File: src/rtl/led_seq_pkg.sv
// rtl/led_seq_pkg.sv - shared mode, speed and key-index definitions for the LED sequencer
package led_seq_pkg;

  typedef enum logic [1:0] {
    MODE_STATIC = 2'd0,
    MODE_FLOW   = 2'd1,
    MODE_BLINK  = 2'd2
  } mode_e;

  localparam logic [1:0] SPEED_0 = 2'd0;
  localparam logic [1:0] SPEED_1 = 2'd1;
  localparam logic [1:0] SPEED_2 = 2'd2;

  localparam int NUM_KEYS  = 4;
  localparam int KEY_MODE  = 0;
  localparam int KEY_SPEED = 1;
  localparam int KEY_DIR   = 2;
  localparam int KEY_PAUSE = 3;

  function automatic mode_e next_mode(input mode_e m);
    case (m)
      MODE_STATIC: next_mode = MODE_FLOW;
      MODE_FLOW:   next_mode = MODE_BLINK;
      default:     next_mode = MODE_STATIC;
    endcase
  endfunction

  function automatic logic [3:0] entry_led(input mode_e m);
    case (m)
      MODE_FLOW:  entry_led = 4'b0001;
      MODE_BLINK: entry_led = 4'b1111;
      default:    entry_led = 4'b0000;
    endcase
  endfunction

  function automatic logic [1:0] next_speed(input logic [1:0] s);
    next_speed = (s == SPEED_2) ? SPEED_0 : s + 2'd1;
  endfunction

endpackage

File: src/rtl/key_debounce.sv
// rtl/key_debounce.sv - per-key synchronizer, falling-edge detect and press qualification
module key_debounce #(
  parameter int DEBOUNCE_CYC = 1_000_000
) (
  input  logic clk,
  input  logic rstn,
  input  logic key,
  output logic confirm
);

  localparam int CW = $clog2(DEBOUNCE_CYC + 1);

  logic          s0;
  logic          s1;
  logic [CW-1:0] cnt;
  logic          fall;

  assign fall = ~s0 & s1;

  always_ff @(posedge clk or negedge rstn) begin
    if (!rstn) begin
      s0  <= 1'b1;
      s1  <= 1'b1;
      cnt <= '0;
    end else begin
      s0 <= key;
      s1 <= s0;
      // a fresh edge restarts the window so bounces only delay qualification
      if (fall)
        cnt <= CW'(DEBOUNCE_CYC);
      else if (cnt != '0)
        cnt <= cnt - CW'(1);
    end
  end

  assign confirm = (cnt == CW'(1)) & ~s0;

endmodule

File: src/rtl/led_seq_ctrl.sv
// rtl/led_seq_ctrl.sv - key arbiter, mode/pattern FSM and step timer driving four LEDs
module led_seq_ctrl
  import led_seq_pkg::*;
#(
  parameter int DEBOUNCE_CYC = 1_000_000,
  parameter int STEP_CYC     = 50_000_000
) (
  input  logic       clk,
  input  logic       rstn,
  input  logic [3:0] key,
  output logic [3:0] led,
  output logic [1:0] mode,
  output logic       paused
);

  localparam int SW = $clog2(STEP_CYC + 1);

  logic [3:0]    confirm;
  logic [3:0]    pending;
  logic [3:0]    grant;
  logic [1:0]    ptr;
  logic [1:0]    gnt_idx;
  logic [1:0]    idx;
  logic          gnt_valid;
  mode_e         mode_q;
  logic [1:0]    speed;
  logic          dir;
  logic [SW-1:0] step_cnt;
  logic [SW-1:0] period;
  logic          tick;
  logic          step_rst;

  for (genvar i = 0; i < NUM_KEYS; i++) begin : g_key
    key_debounce #(.DEBOUNCE_CYC(DEBOUNCE_CYC)) u_key_debounce (
      .clk     (clk),
      .rstn    (rstn),
      .key     (key[i]),
      .confirm (confirm[i])
    );
  end

  always_comb begin
    grant     = '0;
    gnt_valid = 1'b0;
    gnt_idx   = '0;
    idx       = '0;
    for (int k = 0; k < NUM_KEYS; k++) begin
      idx = ptr + 2'(k);
      if (!gnt_valid && pending[idx]) begin
        gnt_valid    = 1'b1;
        gnt_idx      = idx;
        grant[idx]   = 1'b1;
      end
    end
  end

  // a confirm arriving with its own grant re-arms the bit rather than being lost
  always_ff @(posedge clk or negedge rstn) begin
    if (!rstn) begin
      pending <= '0;
      ptr     <= '0;
    end else begin
      pending <= (pending & ~grant) | confirm;
      if (gnt_valid)
        ptr <= gnt_idx + 2'd1;
    end
  end

  assign period   = SW'(STEP_CYC >> speed);
  assign tick     = (mode_q != MODE_STATIC) && !paused && (step_cnt == period - SW'(1));
  assign step_rst = grant[KEY_MODE] | grant[KEY_SPEED];

  always_ff @(posedge clk or negedge rstn) begin
    if (!rstn) begin
      mode_q   <= MODE_STATIC;
      speed    <= SPEED_0;
      dir      <= 1'b0;
      paused   <= 1'b0;
      step_cnt <= '0;
      led      <= 4'b0000;
    end else begin
      if (grant[KEY_MODE]) begin
        mode_q <= next_mode(mode_q);
        led    <= entry_led(next_mode(mode_q));
        paused <= 1'b0;
      end else if (tick && !grant[KEY_SPEED]) begin
        case (mode_q)
          MODE_FLOW:  led <= dir ? {led[0], led[3:1]} : {led[2:0], led[3]};
          MODE_BLINK: led <= ~led;
          default:    led <= led;
        endcase
      end

      if (grant[KEY_SPEED])
        speed <= next_speed(speed);
      if (grant[KEY_DIR])
        dir <= ~dir;
      if (grant[KEY_PAUSE] && (mode_q != MODE_STATIC))
        paused <= ~paused;

      if ((mode_q == MODE_STATIC) || step_rst)
        step_cnt <= '0;
      else if (paused)
        step_cnt <= step_cnt;
      else if (tick)
        step_cnt <= '0;
      else
        step_cnt <= step_cnt + SW'(1);
    end
  end

  assign mode = mode_q;

endmodule

File: config.mk
export PLATFORM = asap7
export DESIGN_NAME = led_seq_ctrl
export DESIGN_NICKNAME = d
export VERILOG_FILES = /design/src/rtl/led_seq_pkg.sv /design/src/rtl/key_debounce.sv /design/src/rtl/led_seq_ctrl.sv
export SDC_FILE = /design/constraint.sdc
export NUM_CORES = 1
export LEC_CHECK = 0
export ABC_AREA = 1
export BUFFER_PORTS_ARGS = -buffer_cell BUFx2_ASAP7_75t_R
export CAP_MARGIN = 20
export CORE_MARGIN = 3
export CORE_UTILIZATION = 40
export CORNER = BC
export DETAILED_ROUTE_END_ITERATION = 10
export GPL_TIMING_DRIVEN = 0
export PLACE_DENSITY = 0.64
export SLEW_MARGIN = 25
export SYNTH_ARGS = -nofsm -noshare
export SYNTH_HDL_FRONTEND = slang
export SYNTH_HIERARCHICAL = 1
export SYNTH_MINIMUM_KEEP_SIZE = 0
export SYNTH_SLANG_ARGS = --single-unit
File: constraint.sdc
# times in ps, capacitances in fF
create_clock -name clk -period 387 [get_ports clk]
set_clock_uncertainty 10 [all_clocks]
set_input_delay 58.05 -clock clk [delete_from_list [all_inputs] [get_ports clk]]
set_output_delay 58.05 -clock clk [all_outputs]
set_load 3 [all_outputs]
After elaboration in Yosys (flattened, before gate mapping)
Cells that the tools add are included.
{ "classes": {"addsub": 11, "n_lt_le_gt_ge": 8, "bitwise": 22, "div_mod_pow": 0, "n_reduce_logical": 31, "shifts": 1, "eq_ne": 11, "multipliers": 0, "n_mux": 49} }
{ "ops": {"columns": ["op", "n"], "rows": [
  ["$mux 20", 8],
  ["$eq 20x1->1 const B", 4],
  ["$reduce_bool 20->1", 4],
  ["$sub 20x1->20 const B", 4],
  ["$mux 26", 3],
  ["$mux 4", 7],
  ["$add 26x1->26 const B", 1],
  ["$eq 26x26->1", 1],
  ["$shr 26x2->26 const A", 1],
  ["$sub 26x1->26 const B", 1],
  ["$or 4x4->4", 4],
  ["$pmux 4 s2", 2],
  ["$mux 1", 14],
  ["$reduce_bool 2->1", 7],
  ["$lt 2x3->1 const B", 4],
  ["$mux 2", 6],
  ["$logic_and 1x1->1", 11],
  ["$and 1x1->1", 8],
  ["$bmux 1 s2", 4],
  ["$demux 1 s2", 4],
  ["$ge 2x1->1 const B", 4],
  ["$not 4->4", 2],
  ["$add 2x1->2 const B", 3],
  ["$eq 2x2->1 const B", 3],
  ["other kinds (12)", 23]
]} }
{ "word_totals": {"word_cells": 153, "memories": 0, "out_inout_bits": 7, "in_bits": 6, "regBits": 130, "mem_bits_ro": 0, "ramBits": 0, "latch_bits": 0} }

Depth between registers and ports, before layout
Gate-level depths: netlist of the first run.
{ "depth": {"depth_word": 16, "ltp_mapped": 14, "depth_no_buf": 13} }

Hierarchy
Netlist of the first run, hierarchy kept.
{ "modules_own_cells": {"columns": ["mod", "area_each_um2", "n_inst", "cells_each", "seq_area_each_um2"], "rows": [
  ["key_debounce", 20.514, 4, 140, 8.340],
  ["led_seq_ctrl", 63.802, 1, 515, 15.921]
]} }

Worst setup path before layout of the first run
No wires, ideal clock.
{ "synth_timing": {"kind": "reg2reg", "startpoint": "register ptr[1]", "endpoint": "register step_cnt[14]", "n_path_buf": 2, "stages_incl_launch_ff": 12, "t_arrival_ps": 249.0, "setup_slack_ps": 112.9, "period_less_slack_ps": 274.1, "setup_time_ps": 15.1, "required_time_ps": 361.9, "path_cell_list": "DFFASRHQNx1 BUFx12f XOR2x1 OAI21x1 NAND2x2 NOR3x1 AOI21x1 NAND2x2 NOR2x2 NAND2x2 BUFx12f AOI21x1"} }
{ "synth_between": {"elab_chain_len": 15, "word_cells_on_any_way": 51, "cone_classes": "add/sub (3); order compare (8); eq/ne (1); mux (24); bitwise (4); reduce/logical (11)"} }
{ "synth_lines": {"columns": ["item", "line_no", "rtl"], "rows": [
  ["start: declaration", "led_seq_ctrl.sv:21", "logic [1:0] ptr;"],
  ["start signal: assignment", "led_seq_ctrl.sv:65", "ptr <= gnt_idx + 2'd1;"],
  ["parallel branches: the longest is 11 deep, another holds $lt 2x3->1", null, null],
  ["$mux 4 (*)", "led_seq_ctrl.sv:49", "if (!gnt_valid && pending[idx]) begin"],
  ["$or 1x1->1 (*)", "led_seq_ctrl.sv:71", "assign step_rst = grant[KEY_MODE] | grant[KEY_SPEED];"],
  ["$logic_or 1x1->1 (*)", "led_seq_ctrl.sv:101", "if ((mode_q == MODE_STATIC) || step_rst)"],
  ["$ne 2x1->1 (no source line) / $mux 26 (equally long branches)", null, null],
  ["end signal: assignment", "led_seq_ctrl.sv:104", "step_cnt <= step_cnt;"],
  ["end signal: assignment", "led_seq_ctrl.sv:108", "step_cnt <= step_cnt + SW'(1);"],
  ["end: declaration", "led_seq_ctrl.sv:28", "logic [SW-1:0] step_cnt;"]
]} }
Every way passes the cells marked *. The select of a mux whose other input is x is not followed.
A chain may end at the register's enable or synchronous reset.

Worst setup path in the final report of the first run
{ "layout_timing": {"startpoint": "register ptr[1]", "endpoint": "register step_cnt[16]"} }
The elaborated chain is that of the path after synthesis.

==> summary.md, run 1 <==
| Metric | Value |
|---|---|
| Fin Setup TNS | 0 ps |
| CTS H-tree lvls | 4 |
| DRC violation total after the first TritonRoute iteration | 145 |
| Root Buffer | BUFx4 |
| Seq pwr share | 24.0% |
| DR pass1 iterations | 4 |
| Die area | 630 µm² |
| Post-CTS setup buffer count | 0 |
| Hold WC Path Type | primary input to async pin |
| Area growth, synth to finish | 11.5% |
| Count leader, synth | NOR2x1 |
| Total CTS buffers | 17 |
| Post-Syn Area per Cell | 0.136 µm² |
| Final Hold Slack | 4.65 ps |
| Crit-path cells | BUFx12f > XOR2x1 > OAI21x1 > NAND2x2 > NOR3x1 > AOI21x1 > NAND2x2 > NOR2x2 > NAND2x2 > BUFx12f > NOR2x2 |
| Slew Limit Fails | 0 |
| Post-route antenna net violation count | 0 |
| Ys async rst share | 100% |
| Peak supply drop | 4.52 mV |
| Main combinational cell family by area after synthesis | simple AND/OR/NAND/NOR gates |
| Placer Congestion | 0.550 |
| Yosys cell types | 39 |
| Status | finished, final reports clean |
| WL/cell | 1.78 µm |
| Sw frac | 45.0% |
| FF+latch count, synth | 130 |
| CP max-delay cell | DFFASRHQNx1 |
| Worst skew pair latency | 64 ps |
| Ant diodes | 0 |
| Synth warnings | 36 |
| Via count | 9020 |
| Adder-cell area share of the yosys netlist | 0% |
| Synthesized cell area | 146 µm² |
| Detailed-route DRC error count | 0 |
| Final Hold Vio Count | 0 |
| M4 WL post-DR | 117 µm |
| Top_reg_cell synth | DFFASRHQNx1 |
| Internal | 0.00141 W |
| CP peak stage delay | 52 ps |
| Rows | 69 |
| IO Port Bufs | 12 |
| Vias in the first global route | 8504 |
| Compound-Gate Fraction of Synth Area | 14.8% |
| Fin crit share | 78.8% |
| Total power | 0.00256 W |
| Data required time of the critical path | 424 ps |
| Crit path max fanout | 10 |
| Share of cells above drive strength 1 | 24.1% |
| Xor-xnor portion of the synthesized cell area | 6.72% |
| Crit path top cell by count | NAND2x2 |
| Clock Sinks | 130 |
| Worst setup EP type | flop |
| Final nets | 1248 |
| Fill count | 1867 |
| Synth area leader | DFFASRHQNx1 |
| Post-synthesis instance total | 1075 |
| Aggregate global-route resource usage | 4.88% |
| Delay-heaviest family, CP | simple AND/OR/NAND/NOR gates |
| Worst slew pin tran | 104 ps |
| Cts repair resizes | 0 |
| First-pass GRT wire length | 4150 µm |
| Setup CP Type | flop to flop |
| Comb pwr share | 54.4% |
| M3 WL | 1240 µm |
| Net switching power | 0.00115 W |
| Max Cap Viol | 0 |
| Setup Viol. Count Final | 0 |
| CTS tree | done |
| Pwr dens | 15700 nW/µm² |
| Dpl hpwl | 1900 µm |
| Final Util | 45.8% |
| CTS clk-pin slew, worst paths | 11 ps |
| Worst relative slew slack | 67.6% |
| Die span in y | 25.1 µm |
| Pin count of the biggest net entering global routing | 55 |
| Unrepaired setup endpoints after global routing | false |
| Critical path startpoint category | flop |
| Minimum clock period | 305 ps |
| Clock buffer depth | 2 |
| DRT M2 WL | 1080 µm |
| Leak | 88.9 nW |
| Simple-Gate Fraction of Synth Area | 37.8% |
| Vias per inst | 6.49 |
| Overflow after GRT | 0 |
| Main area contributors after synthesis | DFFASRHQNx1 (34%), NOR2x1 (9.6%), NAND2x1 (8.4%) |
| Die Wd | 25.1 µm |
| Top-area cell type share of the netlist area | 33.8% |
| Critical Path AT | 343 ps |
| Initial cell density of the core | 41.1% |
| Core ar. | 355 µm² |
| Commonest cells post-synth | NOR2x1 (160), NAND2x1 (140), INVx1 (133) |
| Fmax | 3280 MHz |
| Buf/Inv on CP | 2 |
| Clock Power Share | 21.6% |
| Seq/Total Area, Yosys | 33.8% |
| Num ports | 13 |
| Routed WL | 2470 µm |
-- cell type report --
| type | count | area, µm² | area share (%) |
|---|---|---|---|
| sequential | 130 | 49.3 | 30.3 |
| multi-input combinational | 770 | 86.5 | 53.2 |
| clock buffer | 25 | 4.88 | 3.00 |
| inverter | 139 | 6.27 | 3.85 |
| clock inverter | 3 | 0.219 | 0.134 |
| timing repair buffer | 23 | 2.20 | 1.35 |
| buffer | 31 | 3.57 | 2.20 |
| tie | 130 | 5.69 | 3.50 |
| tap | 138 | 4.02 | 2.47 |
-- routing by layer --
metal / track usage (%) / vias to the layer above / part of all wire, %
M2: 11.6 / 5145 / 44
M4: 1.08 / 23 / 4.7
M6: 0 / 0 / 0
M5: 1.11 / 0 / 1.5
M3: 9.76 / 247 / 50
M1: - / 3605 / -
M7: 0 / - / 0
-- stage by stage --
| stage | cells | setup WS [ps] | area, µm² |
|---|---|---|---|
| final | 1389 | 81.9 | 163 |
| after global routing | 1389 | 71.4 | 163 |
| after CTS | 1389 | 84.5 | 163 |
| after detailed placement | 1352 | 90.3 | 157 |
| after global placement | 1350 | 70.1 | 156 |
| after floorplan | 1200 | 113 | 151 |
-- worst register-to-register path: cells and delay by family (launching register included) --
kind	cells	stage delay (ps)
AO/OA/AOI/OAI	2	48
XOR/XNOR	1	24
buffers and inverters	2	51
flip-flops	1	52
AND/OR/NAND/NOR	6	104
-- power by group through the flow --
stage	Combinational, W	Clock [W]	Sequential (W)
after floorplan	0.00126	0	0.000612
after global placement	0.00139	0	0.000622
after detailed placement	0.00140	0	0.000621
after CTS	0.00140	0.000563	0.000613
after global routing	0.00146	0.000579	0.000619
final	0.00139	0.000553	0.000613
-- state kept, by name, summed over array words and instances, names as in the netlist --
register                  flops
pending                       4
led                           4
mode                          2
paused                        1
ptr                           2
dir                           1
g_key.u_key_debounce/cnt     80
speed                         2
g_key.u_key_debounce/s0       4
step_cnt                     26
g_key.u_key_debounce/s1       4
-- cell usage in the layout, fill, tap and decap left out, drive strengths merged --
master	netlist	layout
AND2	32	32
AND3	38	38
AND4	10	10
AND5	4	4
AO21	30	30
AO32	1	1
AOI21	59	59
AOI211	16	16
AOI22	3	3
BUF	31	79
DFFASRHQN	130	130
INV	139	142
NAND2	176	176
NAND3	29	29
NOR2	195	195
NOR3	20	20
OA21	25	25
OAI21	45	45
OAI22	6	6
OR2	9	9
OR3	6	6
OR4	5	5
TIEHI	5	130
XNOR2	21	21
XOR2	40	40
-- path summary, 6_finish.rpt --
kind,startpoint,end,slack (ps),depth (start not counted)
min in group clk,key[2],g_key[2].u_key_debounce/s0,7,3
worst max register to register,ptr[1],step_cnt[16],82,11
worst min register to register,g_key[2].u_key_debounce/s0,g_key[2].u_key_debounce/s1,29,1
max in group asynchronous,rstn,g_key[3].u_key_debounce/s0,273,3
worst max-delay path,ptr[1],step_cnt[16],82,11
worst min-delay path,rstn,g_key[2].u_key_debounce/cnt[0],5,2
-- logic make-up after synthesis --
family / Yosys count
buffers and inverters: 170
other: 5
xor gates and xnor gates: 61
AOI/OAI and AO/OA: 185
and+or+nand+nor: 524
DFF: 130
-- repair_timing --
| item | in CTS | in global routing |
|---|---|---|
| setup endpoints to repair | 0 | 0 |
| hold buffers | 9 | 0 |
| endpoints found under the hold margin | 27 | 0 |
(Power assumes the default switching activity.)
==> run 2: changes to the inputs <==
--- a/config.mk
+++ b/config.mk
@@ -13,7 +13,7 @@
 export CORNER = BC
 export DETAILED_ROUTE_END_ITERATION = 10
 export GPL_TIMING_DRIVEN = 0
-export PLACE_DENSITY = 0.64
+export PLACE_DENSITY = 0.66
 export SLEW_MARGIN = 25
 export SYNTH_ARGS = -nofsm -noshare
 export SYNTH_HDL_FRONTEND = slang
==> constraint.sdc (replaced) <==
# times in ps, capacitances in fF
create_clock -name clk -period 260 [get_ports clk]
set_clock_uncertainty 10 [all_clocks]
set_input_delay 39 -clock clk [delete_from_list [all_inputs] [get_ports clk]]
set_output_delay 39 -clock clk [all_outputs]
set_load 3 [all_outputs]
==> run 2 against run 1 <==
Against the previous run: the run now ends with setup timing unresolved; clock-buffer cell count is 2 lower; sequential share of layout area fell by 1.1 points; design area rose by 3.8%; critical endpoint is now step_cnt[24].
==> summary.md, run 2 (synthesis gave the netlist of run 1 again) <==
| Metric | Value |
|---|---|
| Clock Sinks | 130 |
| Clock buffer depth | 2 |
| DRT M2 WL | 1130 µm |
| Final instance area | 169 µm² |
| Failing checks | setup timing |
| Dpl hpwl | 1920 µm |
| Peak supply drop | 8.39 mV |
| CTS tree | done |
| Fin crit share | 104% |
| Final Hold Slack | 4.17 ps |
| Status | complete, but fails checks |
| M3 WL | 1300 µm |
| Total CTS buffers | 17 |
| Setup Viol. Count Final | 26 |
| Core ar. | 355 µm² |
| WL/cell | 1.81 µm |
| Final nets | 1303 |
| Post-DP Area | 157 µm² |
| Leak | 95.1 nW |
| Uppermost layer routed | M5 |
| First-pass GRT wire length | 4330 µm |
| Worst setup EP type | flop |
| Area growth, synth to finish | 15.7% |
| Critical Path AT | 316 ps |
| Final Hold Vio Count | 0 |
| Detailed-route DRC error count | 0 |
| Critical path startpoint category | flop |
| Final setup margin | -9.55 ps |
| Placer Congestion | 0.544 |
| IO Port Bufs | 12 |
| Minimum clock period | 270 ps |
| Aggregate global-route resource usage | 5.10% |
| Placed Instances | 1352 |
| Top flop regs | g_key.u_key_debounce/cnt (80), step_cnt (26) |
| Routed WL | 2620 µm |
| Slew Limit Fails | 0 |
| Num ports | 13 |
| Pwr dens | 25100 nW/µm² |
| Vias per inst | 6.53 |
| DR pass1 iterations | 2 |
| Data required time of the critical path | 306 ps |
| Worst skew pair latency | 64 ps |
| Setup CP Type | flop to flop |
| M4 WL post-DR | 161 µm |
| Overflow after GRT | 0 |
| Initial cell density of the core | 41.1% |
| Fill count | 1779 |
| Root Buffer | BUFx4 |
| Commonest non-fill, non-tap cells in the layout | NOR2x1 (153), NAND2x1 (136), DFFASRHQNx1 (130), TIEHIx1 (130), INVx1 (126) |
| CTS H-tree lvls | 4 |
| DRC violation total after the first TritonRoute iteration | 208 |
| Fmax | 3710 MHz |
| Most common cell after layout, fill and taps aside | NOR2x1 |
| Post-route antenna net violation count | 0 |
| Pin count of the biggest net entering global routing | 53 |
| Ant diodes | 0 |
| Die span in y | 25.1 µm |
| Largest register FFs | 80 |
| Rows | 69 |
| Share of cells above drive strength 1 | 28.9% |
| Vias in the first global route | 8829 |
| Worst relative slew slack | 62.8% |
| Sequential cell area | 49.3 µm² |
| Register bank with the most flops | g_key.u_key_debounce/cnt |
| Via count | 9446 |
| Hold WC Path Type | primary input to async pin |
| Unrepaired setup endpoints after global routing | true |
| Layout Cells excl Fill | 1447 |
| Worst slew pin tran | 119 ps |
| CTS clk-pin slew, worst paths | 13 ps |
| Multi-input logic area | 87.3 µm² |
| Die Wd | 25.1 µm |
| Die area | 630 µm² |
| Max Cap Viol | 0 |
| Crit path max fanout | 8 |
==> run 2: cell count changes in the layout (fill, tap and decap cells not counted), sizes merged <==
| cell | delta |
|---|---|
| BUF | +52 |
| INV | +5 |
| NAND2 | +1 |
==> run 2: layer usage <==
layer / track usage [%] / up-vias
M1: - / 3719
M6: 0 / 0
M7: 0 / -
M4: 1.48 / 27
M2: 12.2 / 5404
M3: 9.98 / 296
M5: 1.06 / 0
==> run 2: worst max-delay path, stage by stage (launching register included) <==
cell	delay [ps]
DFFASRHQNx1	42
BUFx12	24
BUFx12f	15
AND2x4	14
OAI21x1	18
NAND2x2	9
BUFx3	15
NOR2x2	9
OAI21x1	14
NAND3x2	18
NOR2x2	12
NAND2x2	23
BUFx12f	20
NOR2x2	9
==> run 2: worst paths after layout <==
check,startpoint,end,slack [ps],cells after the start
setup reg to reg,ptr[0],step_cnt[24],-10,13
setup / recovery,ptr[0],step_cnt[24],-10,13
hold / removal,rstn,g_key[0].u_key_debounce/s0,4,4
max in group asynchronous,rstn,g_key[2].u_key_debounce/s0,146,5
hold reg to reg,g_key[1].u_key_debounce/s0,g_key[1].u_key_debounce/s1,30,1
min in group clk,key[0],g_key[0].u_key_debounce/s0,11,5
==> run 2: area by class of cell <==
cell class	count	area share (%)
inverters	139	3.78
clock buffers	23	2.72
clock inverters	8	0.449
repair buffers	77	4.25
plain buffers	31	2.12
multi-input cells	771	51.7
flip-flops and latches	130	29.2
tie cells	130	3.37
well taps	138	2.38
==> run 2: repair_timing <==
item | CTS | global route
hold endpoints to repair | 37 | 0
setup endpoints to repair | 30 | 35
cloned | 3 | 0
pin swaps | 24 | 26
setup buffers | 26 | 17
hold buffers | 20 | 0
resized for setup | 20 | 9
==> run 2: metrics by stage <==
| step | worst slack [ps] | setup TNS (ps) | util [%] | total power (W) |
|---|---|---|---|---|
| floorplan | -9.63 | -140 | - | 0.00278 |
| finish | -9.55 | -160 | 47.5 | 0.00424 |
| CTS | -7.51 | -130 | 47.0 | 0.00413 |
| global placement | -39.6 | -897 | 44.0 | 0.00299 |
| detailed placement | -35.6 | -699 | 44.2 | 0.00300 |
| global route | -16.7 | -365 | 47.5 | 0.00439 |
==> run 2: where the power goes <==
| group | switching (W) | total [W] | internal [W] |
|---|---|---|---|
| registers | 0.000150 | 0.000909 | 0.000759 |
| logic | 0.00139 | 0.00248 | 0.00109 |
| clock network | 0.000338 | 0.000851 | 0.000513 |
==> run 3: changes to the inputs <==
--- a/config.mk
+++ b/config.mk
@@ -14,6 +14,7 @@
 export DETAILED_ROUTE_END_ITERATION = 10
 export GPL_TIMING_DRIVEN = 0
 export PLACE_DENSITY = 0.66
+export SKIP_LAST_GASP = 1
 export SLEW_MARGIN = 25
 export SYNTH_ARGS = -nofsm -noshare
 export SYNTH_HDL_FRONTEND = slang
==> run 3 against run 2 <==
Against the previous run: the run still ends with setup timing unresolved; die area is the same; highest routed layer unchanged; core utilization is essentially flat; global-route usage is the same; worst setup slack lost 0.44 ps; hold slack lost 0.097 ps; first-iteration DRC count grew 4.3%; clock-buffer cell count is the same; design area is essentially flat; flip-flop and latch count is the same; cell count is essentially flat; via count shrank 0.16%.
==> summary.md, run 3 (synthesis gave the netlist of run 1 again) <==
| Metric | Value |
|---|---|
| First-pass GRT wire length | 4330 µm |
| Core ar. | 355 µm² |
| Reg2reg end | step_cnt[24] |
| IO Port Bufs | 12 |
| Unrepaired setup endpoints after global routing | true |
| Aggregate global-route resource usage | 5.10% |
| Slew Limit Fails | 0 |
| Post-route antenna net violation count | 0 |
| Final nets | 1304 |
| CTS tree | done |
| Detailed-route DRC error count | 0 |
| Top flop regs | g_key.u_key_debounce/cnt (80), step_cnt (26) |
| Root Buffer | BUFx4 |
| Place WS | -35.6 ps |
| Ant diodes | 0 |
| Fin Setup TNS | -169 ps |
| Worst relative slew slack | 62.7% |
| Vias in the first global route | 8827 |
| Critical path startpoint category | flop |
| Minimum clock period | 270 ps |
| Vias per inst | 6.51 |
| Reg2Reg Setup Slack | -10 ps |
| Rows | 69 |
| Placer Congestion | 0.544 |
| Total CTS buffers | 17 |
| Post-DP Area | 157 µm² |
| Net switching power | 0.00188 W |
| CTS H-tree lvls | 4 |
| Overflow after GRT | 0 |
| Worst slew pin tran | 119 ps |
| Die area | 630 µm² |
| Hold WC Path Type | primary input to async pin |
| Sw frac | 44.4% |
| Seq pwr share | 21.4% |
| Fin crit share | 104% |
| Worst skew pair latency | 64 ps |
| Fmax | 3700 MHz |
| Final Hold Vio Count | 0 |
| Leak | 95.2 nW |
| Dpl hpwl | 1920 µm |
| Num ports | 13 |
| DRC violation total after the first TritonRoute iteration | 217 |
| Placed Instances | 1352 |
| Critical Path AT | 316 ps |
| Internal | 0.00236 W |
| Final setup margin | -9.99 ps |
| CTS clk-pin slew, worst paths | 13 ps |
| Most common cell after layout, fill and taps aside | NOR2x1 |
| Pwr dens | 25100 nW/µm² |
| Routed WL | 2630 µm |
| Setup CP Type | flop to flop |
| Reg2Reg Launch Point | ptr[0] |
| Area growth, synth to finish | 15.7% |
| Register bank with the most flops | g_key.u_key_debounce/cnt |
| Failing checks | setup timing |
| Status | complete, but fails checks |
| Layout Cells excl Fill | 1448 |
| Die Wd | 25.1 µm |
| Worst setup EP type | flop |
| Max Cap Viol | 0 |
| Clock Power Share | 20.1% |
| Commonest non-fill, non-tap cells in the layout | NOR2x1 (153), NAND2x1 (136), DFFASRHQNx1 (130), TIEHIx1 (130), INVx1 (126) |
| Comb pwr share | 58.5% |
| Initial cell density of the core | 41.1% |
| Crit path max fanout | 8 |
| Final instance area | 169 µm² |
| Clock Sinks | 130 |
| Largest register FFs | 80 |
| Via count | 9431 |
| Setup Viol. Count Final | 26 |
| Pin count of the biggest net entering global routing | 53 |
| Die span in y | 25.1 µm |
| R2R cell count | 13 |
| Clock buffer depth | 2 |
| WL/cell | 1.81 µm |
| Peak supply drop | 8.42 mV |
| Share of cells above drive strength 1 | 28.9% |
| Data required time of the critical path | 306 ps |
| DR pass1 iterations | 3 |
[run 3: cell count changes in the layout (fill, tap and decap cells not counted), sizes merged]
cell and delta:
BUF +1
[run 3: routing by layer]
layer	GRT usage, %	up-vias	wire length (µm)
M1	-	3721	-
M4	1.48	27	163
M5	1.06	0	31
M7	0	-	0
M6	0	0	0
M2	12.2	5393	1120
M3	9.98	290	1310
[run 3: through the flow]
stage	total power (W)	hold slack (ps)	util (%)
finish	0.00424	4.08	47.5
global route	0.00439	1.48	47.5
CTS	0.00413	0.472	47.0
detailed placement	0.00300	30.2	44.2
global placement	0.00299	30.2	44.0
floorplan	0.00278	3.21	-
[run 3: area by class of cell]
cell class | instances | area, µm²
Sequential cell | 130 | 49.3
Clock inverter | 8 | 0.758
Buffer | 31 | 3.54
Fill cell | 1781 | 186
Inverter | 139 | 6.37
Tie cell | 130 | 5.69
Multi-Input combinational cell | 771 | 87.3
Tap cell | 138 | 4.02
Clock buffer | 23 | 4.59
Timing Repair Buffer | 78 | 7.26
[run 3: worst max path at each step]
stage | endpoint | start | slack (ps)
3_5_place_dp | step_cnt[24] | speed[0] | -36
2_1_floorplan | step_cnt[14] | ptr[1] | -10
6_report | step_cnt[24] | ptr[0] | -10
4_1_cts | step_cnt[14] | ptr[0] | -8
3_3_place_gp | g_key[1].u_key_debounce/s0 | rstn | -40
5_1_grt | step_cnt[24] | ptr[0] | -17
[run 3: repair_timing]
item,CTS,global route
gates cloned,3,0
endpoints found under the setup margin,30,35
hold buffers,20,0
setup buffers,26,18
pin swaps,24,26
gates resized for setup,18,10
hold endpoints to repair,37,0
[run 3: critical path: stages, from the launching register on]
cell,delay [ps]
DFFASRHQNx1,42
BUFx12,24
BUFx12f,15
AND2x4,14
OAI21x1,18
NAND2x2,9
BUFx3,15
NOR2x2,9
OAI21x1,14
NAND3x2,18
NOR2x2,12
NAND2x2,23
BUFx12f,19
NOR2x2,10
[run 3: power groups by stage]
| stage | Sequential, W | Combinational, W | Clock (W) |
|---|---|---|---|
| after floorplan | 0.000908 | 0.00188 | 0 |
| after global placement | 0.000923 | 0.00206 | 0 |
| after detailed placement | 0.000921 | 0.00208 | 0 |
| after CTS | 0.000909 | 0.00236 | 0.000863 |
| after global routing | 0.000918 | 0.00258 | 0.000890 |
| final | 0.000909 | 0.00248 | 0.000851 |
